### src/rtl/emu_ckpt_pkg.sv
// rtl/emu_ckpt_pkg.sv - shared types for the emulator RAM checkpoint controller
package emu_ckpt_pkg;

  typedef enum logic [2:0] {
    ST_IDLE,
    ST_HALT,
    ST_PRE,
    ST_XFER,
    ST_TAIL,
    ST_POST,
    ST_REL
  } ckpt_state_e;

  localparam logic DIR_DUMP    = 1'b0;
  localparam logic DIR_RESTORE = 1'b1;

endpackage

### src/rtl/emu_ram_ckpt_ctrl.sv
// rtl/emu_ram_ckpt_ctrl.sv - one halted RAM scan-chain dump or restore pass
module emu_ram_ckpt_ctrl
  import emu_ckpt_pkg::*;
#(
  parameter int DW          = 64,
  parameter int CHAIN_WORDS = 128,
  parameter int RD_LAT      = 2
) (
  input  logic          clk,
  input  logic          rst_n,
  input  logic          cmd_valid,
  output logic          cmd_ready,
  input  logic          cmd_dir,
  output logic          busy,
  output logic          done,
  output logic          err_unf,
  output logic          emu_halt,
  output logic          ram_scan,
  output logic          ram_dir,
  output logic [DW-1:0] ram_sdi,
  input  logic [DW-1:0] ram_sdo,
  output logic          out_valid,
  output logic [DW-1:0] out_data,
  input  logic          in_valid,
  output logic          in_ready,
  input  logic [DW-1:0] in_data
);

  localparam int CW = $clog2(CHAIN_WORDS + 1);
  localparam logic [CW-1:0] LAST_WORD = CW'(CHAIN_WORDS - 1);
  localparam logic [CW-1:0] LAST_PRE  = CW'(RD_LAT - 1);

  ckpt_state_e   state_q, state_d;
  logic          dir_q, dir_d;
  logic [CW-1:0] cnt_q, cnt_d;
  logic          err_q, err_d;
  logic          out_valid_q, out_valid_d;
  logic [DW-1:0] out_data_q, out_data_d;

  always_ff @(posedge clk or negedge rst_n) begin
    if (!rst_n) begin
      state_q     <= ST_IDLE;
      dir_q       <= DIR_DUMP;
      cnt_q       <= '0;
      err_q       <= 1'b0;
      out_valid_q <= 1'b0;
      out_data_q  <= '0;
    end else begin
      state_q     <= state_d;
      dir_q       <= dir_d;
      cnt_q       <= cnt_d;
      err_q       <= err_d;
      out_valid_q <= out_valid_d;
      out_data_q  <= out_data_d;
    end
  end

  always_comb begin
    state_d = state_q;
    dir_d   = dir_q;
    cnt_d   = cnt_q;
    err_d   = err_q;
    case (state_q)
      ST_IDLE: begin
        if (cmd_valid) begin
          dir_d   = cmd_dir;
          err_d   = 1'b0;
          cnt_d   = '0;
          state_d = ST_HALT;
        end
      end
      ST_HALT: begin
        cnt_d   = '0;
        state_d = ST_PRE;
      end
      ST_PRE: begin
        // Dump waits out the SDO pipeline; restore waits for the first input word.
        if (dir_q == DIR_DUMP) begin
          if (cnt_q == LAST_PRE) begin
            cnt_d   = '0;
            state_d = ST_XFER;
          end else begin
            cnt_d = cnt_q + CW'(1);
          end
        end else if (in_valid) begin
          cnt_d   = '0;
          state_d = ST_XFER;
        end
      end
      ST_XFER: begin
        // The chain shifts every cycle regardless, so a missing word is flagged, not stalled.
        if (dir_q == DIR_RESTORE && !in_valid) begin
          err_d = 1'b1;
        end
        if (cnt_q == LAST_WORD) begin
          cnt_d   = '0;
          state_d = ST_TAIL;
        end else begin
          cnt_d = cnt_q + CW'(1);
        end
      end
      ST_TAIL: state_d = ST_POST;
      ST_POST: state_d = ST_REL;
      ST_REL:  state_d = ST_IDLE;
      default: state_d = ST_IDLE;
    endcase
  end

  always_comb begin
    cmd_ready   = (state_q == ST_IDLE);
    busy        = (state_q != ST_IDLE);
    done        = (state_q == ST_REL);
    err_unf     = err_q;
    emu_halt    = (state_q == ST_HALT) || (state_q == ST_PRE) || (state_q == ST_XFER) ||
                  (state_q == ST_TAIL) || (state_q == ST_POST);
    ram_scan    = ((state_q == ST_PRE) && (dir_q == DIR_DUMP)) ||
                  (state_q == ST_XFER) || (state_q == ST_TAIL);
    ram_dir     = ((state_q == ST_PRE) || (state_q == ST_XFER) ||
                   (state_q == ST_TAIL) || (state_q == ST_POST)) ? dir_q : 1'b0;
    in_ready    = (state_q == ST_XFER) && (dir_q == DIR_RESTORE);
    ram_sdi     = (in_ready && in_valid) ? in_data : '0;
    out_valid_d = (state_q == ST_XFER) && (dir_q == DIR_DUMP);
    out_data_d  = out_valid_d ? ram_sdo : out_data_q;
    out_valid   = out_valid_q;
    out_data    = out_data_q;
  end

endmodule

### config.mk
export PLATFORM = ihp-sg13g2
export DESIGN_NAME = emu_ram_ckpt_ctrl
export DESIGN_NICKNAME = d
export VERILOG_FILES = /design/src/rtl/emu_ckpt_pkg.sv /design/src/rtl/emu_ram_ckpt_ctrl.sv
export SDC_FILE = /design/constraint.sdc
export NUM_CORES = 1
export LEC_CHECK = 0
export BUFFER_PORTS_ARGS = -buffer_cell sg13g2_buf_1
export CORE_MARGIN = 18
export CORE_UTILIZATION = 48
export DETAILED_ROUTE_END_ITERATION = 12
export GPL_TIMING_DRIVEN = 0
export MAX_ROUTING_LAYER = Metal4
export PLACE_DENSITY_LB_ADDON = 0.3
export SYNTH_ARGS = -nofsm -noshare
export SYNTH_HDL_FRONTEND = slang
export SYNTH_SLANG_ARGS = --single-unit
export TNS_END_PERCENT = 30
### constraint.sdc
create_clock -name clk -period 2.1 [get_ports clk]
set_input_delay 0.21 -clock clk [delete_from_list [all_inputs] [get_ports clk]]
set_output_delay 0.21 -clock clk [all_outputs]
set_load 0.005 [all_outputs]
==> flow_summary.ini, run 1 <==
[layout]
drive_gt1_frac = 0.07235
nets = 755
finalInstanceArea_um2 = 9428
area_growth_pct = 37.72
num_antenna_cells = 0

[worst_setup_path]
regToRegSetupSlack_ps = 360
worstRegToRegCells = 10
slowest_stage = dfrbpq_1
r2r-end = out_data[11]
cp-end-kind = output pin
start_kind = register
worstPathMaxFanout = 8
crit_chain = buf_8 > buf_2 > nor2b_2 > nand2_2 > nor2_2 > and2_2 > buf_16 > buf_4 > buf_16 > buf_2 > and2_1 > buf_1
r2r-start = state_q[2]
crit_type = register to output pin
critPathArrivalTime_ps = 1730
crit_start = state_q[2]
slowest_delay_ps = 180
worst_ep_required_time_ps = 1890

[route]
metal2_length_um = 8427
drt_iter0_markers = 121
num_vias = 3259
dr_wl_metal4_um = 190
via_per_inst = 5.240
route.detailed.drc = 0
firstDrtPassIters = 4
ant_nets = 0
wl_metal3_um = 9177
wire_per_inst_um = 28.61
wl_um = 17800

[floorplan]
die_area_um2 = 24160
std_cell_rows = 31
die_h_um = 155.4
num_io_pins = 270
initial_core_util = 0.4908
nWellTaps = 0
die_w_um = 155.4
core-area_um2 = 13950

[synthesis]
avgSynthCellArea_um2 = 22.45
syn_area_um2 = 6846
seq_area_frac_synth = 0.5582
synth.most_common_cell = dfrbpq_1
synth_compound_area_frac = 0.03683
synthXorXnorAreaFrac = 0.002120
synth_area_leaders = dfrbpq_1, mux2_1, and2_1
synth_nets = 438
yosys-top-cells-count = dfrbpq_1, and2_1, mux2_1, o21ai_1, a21oi_1
synth.largest_area_cell = dfrbpq_1
synthFlopType = dfrbpq_1
syn-instance-count = 305
synth_cell_type_count = 27
yosys.area_share.simple = 0.1476
synth_comb_area_leader = multiplexers
synthMuxAreaShare = 0.1749
yosys.area.top_type_share = 0.5582
synth_warnings = 1
synth-seq-cells = 78

[clock_tree]
clockBufferDepth = 2
cts.sinks = 78
ctsHtreeMaxLevel = 4
cts_buffers = 17
clk_latency_ps = 330
root_buffer = buf_4
holdBufCountCts = 0
cts_setup_buffers = 0
cts_tree = done
path_clk_slew_ps = 30

[timing]
max-slew-margin-rel = 0.8693
final.setup.worst_slack_ps = 161.5
max_clock_freq_mhz = 515.9
final_hold_viol_count = 0
maxSlewViolCount = 0
fin_crit_sh = 0.9231
period_needed_ps = 1939
finalSetupViolCount = 0
skew_ps = 5.653
rsz0062_at_grt = no
setup_tns_ps = 0
drv_fanout = 1
tightest_slew_ps = 327.8

[place]
place.gp.congestion = 0.9357
portBuffers = 269
place_area_um2 = 8994
pre_cts_slack_ps = 186.1
dp_hpwl_um = 15320

[min_path]
hold_path_depth = 2
hold_class = input port to register
holdPathEnd = out_data[14]
hp-start = ram_sdo[14]

[outcome]
status = finished, violations left
violations = fanout limit

[grt]
antenna_found_initial = 0
grt_max_degree = 17
grt_pass1_wl_um = 26160
grt_usage = 0.1378
grt_pass1_vias = 3527
grt_overflow_total = 0

[power_and_ir_drop]
vdd_drop_max_mv = 7.956
cellPowerDensity_nw_per_um2 = 674.7
leakage_nw = 364.5

[run]
maxCapViolations = 0
## flip-flops by register name, summed over array words and instances (netlist names)
signal,cells
cnt_q,8
dir_q,1
err_unf,1
out_data,64
out_valid,1
state_q,3
## worst max-delay path by stage
stage                   end  slack (ps)
3_3_place_gp   out_data[35]        -150
2_1_floorplan   ram_sdi[10]        1000
3_5_place_dp    ram_sdi[32]         190
4_1_cts         ram_sdi[32]          50
6_report        ram_sdi[32]         160
5_1_grt         ram_sdi[40]          20
## timing repair
item	in CTS	in global routing
gates cloned	0	0
endpoints found under the setup margin	33	32
gates resized for setup	2	5
## per-stage QoR
step	instances	util	power, mW	hold slack [ps]
floorplan	305	-	4.595	281.8
global placement	574	0.6307	5.322	294.6
detailed placement	601	0.6448	5.438	308.5
CTS	620	0.6742	6.408	53.99
global route	622	0.6759	6.689	33.33
finish	622	0.6759	6.361	68.04
## power breakdown
group | switching (mW) | internal (mW)
clock | 0.377 | 0.576
combinational | 0.870 | 1.30
sequential | 0.248 | 2.99
## kinds of logic after synthesis
logic type             count (synthesis)
multiplexers                          66
XOR/XNOR                               1
AO/OA/AOI/OAI                         27
AND/OR/NAND/NOR                      111
flip-flops                            78
buffers and inverters                 22
## area by class of cell
class,count,area [um2]
inverter,5,27.22
buffer,17,522.5
fill,628,4521
multi-input combinational,205,2475
sequential,78,3821
clock buffer,17,391.9
clock inverter,2,10.89
timing repair buffer,298,2179
## worst max-delay path, delay by kind of cell, from the launching register on
family / cells / cell delay [ps]
and+or+nand+nor: 5 / 500
buffers and inverters: 7 / 710
DFF: 1 / 180
## layout by cell type (no fill, tap or decap), types with 7 or more instances in the layout
cell	instances
buf_8	24
nor2_1	8
buf_16	7
buf_1	293
dfrbpq_1	78
o21ai_1	15
nand2_1	7
a21oi_1	9
mux2_1	66
and2_1	67
inv_1	7
## routing by layer
metal   GRT usage  share of wire
Metal5          -              0
Metal4          0          0.011
Metal3     0.1758           0.52
Metal2     0.2260           0.47
(Power assumes the default switching activity.)
==> run 2: changes to the inputs <==
--- a/config.mk
+++ b/config.mk
@@ -7,7 +7,7 @@
 export LEC_CHECK = 0
 export BUFFER_PORTS_ARGS = -buffer_cell sg13g2_buf_1
 export CORE_MARGIN = 18
-export CORE_UTILIZATION = 48
+export CORE_UTILIZATION = 44
 export DETAILED_ROUTE_END_ITERATION = 12
 export GPL_TIMING_DRIVEN = 0
 export MAX_ROUTING_LAYER = Metal4
==> constraint.sdc (replaced) <==
create_clock -name clk -period 1.9 [get_ports clk]
set_input_delay 0.19 -clock clk [delete_from_list [all_inputs] [get_ports clk]]
set_output_delay 0.19 -clock clk [all_outputs]
set_load 0.005 [all_outputs]
==> run 2 against run 1 <==
  * The run still ends with fanout limit unresolved
  * Design area is 0.58% higher
  * First-iteration DRC count is 41% higher
  * Worst setup slack worse by 67 ps
  * Critical path depth stayed put
  * Combinational power is 12% higher
  * Worst hold slack worse by 19 ps
==> flow_summary.ini, run 2 (synthesized netlist as in run 1, its figures left out) <==
[route]
firstDrtPassIters = 4
via_per_inst = 5.186
num_vias = 3241
route.detailed.drc = 0
wire_per_inst_um = 29.20
ant_nets = 0
drt_iter0_markers = 171
wl_um = 18250

[timing]
max_clock_freq_mhz = 553.8
finalSetupViolCount = 0
final.setup.worst_slack_ps = 94.28
skew_ps = 3.358
max-slew-margin-rel = 0.8636
period_needed_ps = 1806
maxSlewViolCount = 0
setup_tns_ps = 0
tightest_slew_ps = 342.1
final_hold_viol_count = 0
fin_crit_sh = 0.9504
drv_fanout = 1

[grt]
grt_pass1_wl_um = 27020
grt_pass1_vias = 3557
antenna_found_initial = 0
grt_max_degree = 17
grt_usage = 0.1324
grt_overflow_total = 0

[floorplan]
core-area_um2 = 15040
nWellTaps = 0
num_io_pins = 270
std_cell_rows = 32
die_h_um = 160.7
initial_core_util = 0.4552
die_w_um = 160.7
die_area_um2 = 25840

[clock_tree]
holdBufCountCts = 0
ctsHtreeMaxLevel = 4
clk_latency_ps = 330
clockBufferDepth = 2
cts.sinks = 78
cts_buffers = 17
root_buffer = buf_4
path_clk_slew_ps = 30
cts_tree = done

[power_and_ir_drop]
vdd_drop_max_mv = 12.32
leakage_nw = 427.4
cellPowerDensity_nw_per_um2 = 745.6

[place]
portBuffers = 269
place.gp.congestion = 0.8734
place_inst = 601
dp_hpwl_um = 15640
pre_cts_slack_ps = -112.2
place_area_um2 = 8994

[run]
maxCapViolations = 0

[layout]
nets = 758
drive_gt1_frac = 0.07840
area_growth_pct = 38.51
fillers = 719
finalInstanceArea_um2 = 9482
utilization = 0.6306
num_antenna_cells = 0
layout_commonest_cell = buf_1
final_cell_mix = buf_1, dfrbpq_1, and2_1
final_cells = 625
largest_reg_flops = 64

[worst_setup_path]
worstRegToRegCells = 10
critPathArrivalTime_ps = 1620
crit_type = register to output pin
start_kind = register
worstPathMaxFanout = 8
cp-end-kind = output pin
worst_ep_required_time_ps = 1710

[outcome]
status = finished, violations left
violations = fanout limit

[min_path]
hold_class = input port to register
hold_path_depth = 2
-- run 2: changes by cell type in the layout (fill, tap and decap cells not counted) --
cell | before | now
dfrbpq_1 | 78 | 77
buf_8 | 24 | 25
dfrbpq_2 | 0 | 1
buf_4 | 2 | 4
-- run 2: worst paths after layout --
path                               from           end  slack [ps]
max                          state_q[2]   ram_sdi[31]          90
min                         ram_sdo[49]  out_data[49]          50
max reg2reg                  state_q[2]   out_data[8]         230
min reg2reg                out_data[24]  out_data[24]         310
max in group asynchronous         rst_n  out_data[38]         900
min in group asynchronous         rst_n      cnt_q[6]         220
-- run 2: per-stage QoR --
step	power [mW]	hold WS [ps]
2_1_floorplan	5.078	281.8
3_3_place_gp	5.898	294.1
3_5_place_dp	6.028	307.6
4_1_cts	7.109	29.55
5_1_grt	7.441	13.37
6_report	7.070	49.42
-- run 2: power by group --
group / internal, mW / switching (mW)
Combinational: 1.46 / 0.981
Clock: 0.636 / 0.418
Sequential: 3.31 / 0.271
Total: 5.40 / 1.67
-- run 2: layer usage --
| layer | part of all wire | vias to the layer above | global-route usage | wire, um |
|---|---|---|---|---|
| Metal5 | 0 | - | - | 0 |
| Metal3 | 0.54 | 40 | 0.1750 | 9789 |
| Metal4 | 0.011 | 0 | 0.001057 | 205 |
| Metal2 | 0.45 | 1459 | 0.2078 | 8255 |
| Metal1 | - | 1742 | - | - |
-- run 2: repair_timing --
item,4_1_cts,5_1_grt
gates resized for setup,8,7
setup buffers,0,3
pin swaps,0,2
gates cloned,0,0
setup endpoints to repair,62,48
-- run 2: cell type report --
| cell class | count | area, um2 | area share |
|---|---|---|---|
| plain buffers | 17 | 522.5 | 0.05511 |
| clock buffers | 17 | 391.9 | 0.04133 |
| clock inverters | 2 | 10.89 | 0.001148 |
| inverters | 5 | 27.22 | 0.002870 |
| multi-input cells | 205 | 2475 | 0.2610 |
| flip-flops and latches | 78 | 3823 | 0.4032 |
| repair buffers | 301 | 2232 | 0.2354 |
-- run 2: worst max-delay path, stage by stage (launching register included) --
cell      delay [ps]
dfrbpq_1         180
buf_8             80
buf_4             90
nor2b_2           80
nand2_2           90
nor2_2            60
and2_2           130
buf_16            80
buf_8            100
buf_16            80
buf_2            100
and2_1           110
buf_1             90
==> run 3: changes to the inputs <==
--- a/config.mk
+++ b/config.mk
@@ -6,6 +6,7 @@
 export NUM_CORES = 1
 export LEC_CHECK = 0
 export BUFFER_PORTS_ARGS = -buffer_cell sg13g2_buf_1
+export CORE_ASPECT_RATIO = 0.8
 export CORE_MARGIN = 18
 export CORE_UTILIZATION = 44
 export DETAILED_ROUTE_END_ITERATION = 12
==> run 3 against run 2 <==
  * The flow still finishes with violations (fanout limit)
  * Register-to-register slack worse by 60 ps
  * Clock skew rose by 8.3 ps
  * Sequential cell count did not move
  * Highest routed layer unchanged
==> flow_summary.ini, run 3 (synthesized netlist as in run 1, its figures left out) <==
[outcome]
status = finished, violations left
violations = fanout limit

[power_and_ir_drop]
p_int_mw = 6.010
cellPowerDensity_nw_per_um2 = 795.7
power_mw = 7.787
clock_power_share = 0.229
vdd_drop_max_mv = 9.324
leakage_nw = 432.0
pwr-share-seq = 0.460
power_switching_share = 0.2281
netSwitchingPower_mw = 1.776
power_frac_comb = 0.311

[timing]
final_hold_viol_count = 0
skew_ps = 11.69
rsz0062_at_grt = no
max_clock_freq_mhz = 566.1
period_needed_ps = 1767
max-slew-margin-rel = 0.8583
drv_fanout = 1
finalSetupViolCount = 0
tightest_slew_ps = 355.4
holdWs_ps = 84.76
fin_crit_sh = 0.9298
maxSlewViolCount = 0
setup_tns_ps = 0

[floorplan]
num_io_pins = 270
initial_core_util = 0.4486
core-area_um2 = 15260
die_h_um = 147.6
die_w_um = 175.5
std_cell_rows = 29
die_area_um2 = 25890
nWellTaps = 0

[grt]
grt_overflow_total = 0
grt_pass1_vias = 3509
antenna_found_initial = 0
grt_usage = 0.1286
grt_pass1_wl_um = 26330
grt_max_degree = 17

[clock_tree]
cts_buffers = 17
clk_latency_ps = 290
path_clk_slew_ps = 30
root_buffer = buf_8
cts_setup_buffers = 0
ctsHtreeMaxLevel = 4
cts_tree = done
cts.sinks = 78
clockBufferDepth = 2

[min_path]
hold_path_depth = 2
holdPathEnd = out_data[51]
hold_class = input port to register
hp-start = ram_sdo[51]

[worst_setup_path]
r2r-start = state_q[2]
critPathArrivalTime_ps = 1580
r2r-end = out_data[59]
crit_chain = buf_8 > buf_2 > nor2b_2 > nand2_2 > nor2_2 > and2_2 > buf_16 > buf_8 > buf_16 > buf_2 > and2_1 > buf_1
crit_type = register to output pin
worstPathMaxFanout = 8
cp-end-kind = output pin
regToRegSetupSlack_ps = 170
worstRegToRegCells = 10
slowest_delay_ps = 180
start_kind = register
worst_ep_required_time_ps = 1710
slowest_stage = dfrbpq_1

[route]
ant_nets = 0
num_vias = 3223
firstDrtPassIters = 4
via_per_inst = 5.190
drt_iter0_markers = 96
route.detailed.drc = 0
wl_um = 17970
wire_per_inst_um = 28.94

[layout]
final_cell_mix = buf_1, dfrbpq_1, and2_1
nets = 754
largest_reg_flops = 64
fillers = 705
area_growth_pct = 42.96
layout_commonest_cell = buf_1
finalInstanceArea_um2 = 9787
num_antenna_cells = 0
drive_gt1_frac = 0.07246
utilization = 0.6414

[place]
portBuffers = 269
place_area_um2 = 8994
dp_hpwl_um = 15130
place.gp.congestion = 0.8304

[run]
maxCapViolations = 0
==> run 3: cell count changes in the layout (fill, tap and decap cells not counted), sizes merged <==
cell / delta
buf: -4
==> run 3: per-layer routing <==
layer	part of all wire	wire, um	track usage
Metal2	0.48	8552	0.2103
Metal3	0.51	9222	0.1639
Metal4	0.011	194	0
Metal5	0	0	-
==> run 3: through the flow <==
stage / cells / setup slack (ps)
floorplan: 305 / 820.2
global placement: 574 / -353.2
detailed placement: 601 / 11.83
CTS: 620 / 58.18
global route: 621 / 14.62
finish: 621 / 133.4
==> run 3: what timing repair did <==
item / CTS / global route
setup endpoints to repair: 44 / 32
gates resized for setup: 4 / 4
hold buffers: 0 / 0
hold endpoints to repair: 0 / 0
==> run 3: how the worst max path moves through the flow <==
| stage | depth (start not counted) | endpoint | start | slack [ps] |
|---|---|---|---|---|
| after floorplan | 7 | ram_sdi[10] | state_q[0] | 820 |
| after detailed placement | 12 | ram_sdi[36] | state_q[2] | 10 |
| after global placement | 1 | cnt_q[4] | rst_n | -350 |
| final | 12 | ram_sdi[24] | state_q[2] | 130 |
| after global routing | 12 | ram_sdi[52] | state_q[2] | 10 |
| after CTS | 12 | ram_sdi[36] | state_q[2] | 60 |
==> run 3: power groups by stage <==
| stage | combinational [mW] | clock [mW] | sequential, mW |
|---|---|---|---|
| floorplan | 1.50 | 0 | 3.58 |
| global route | 2.64 | 1.87 | 3.64 |
| finish | 2.42 | 1.78 | 3.58 |
| global placement | 2.31 | 0 | 3.58 |
| detailed placement | 2.42 | 0 | 3.59 |
| CTS | 2.45 | 1.81 | 3.58 |
==> run 3: layout make-up <==
class	instances	area, um2	share of cell area
clock buffer	17	749.3	0.07657
clock inverter	2	10.89	0.001112
inverter	5	27.22	0.002781
buffer	17	522.5	0.05339
multi-input combinational	205	2475	0.2529
sequential	78	3821	0.3904
timing repair buffer	297	2181	0.2228
==> run 3: critical path: cells and delay by family, from the launching register on <==
kind | cells | cell delay (ps)
buf+inv | 7 | 630
simple gates | 5 | 470
flops | 1 | 180
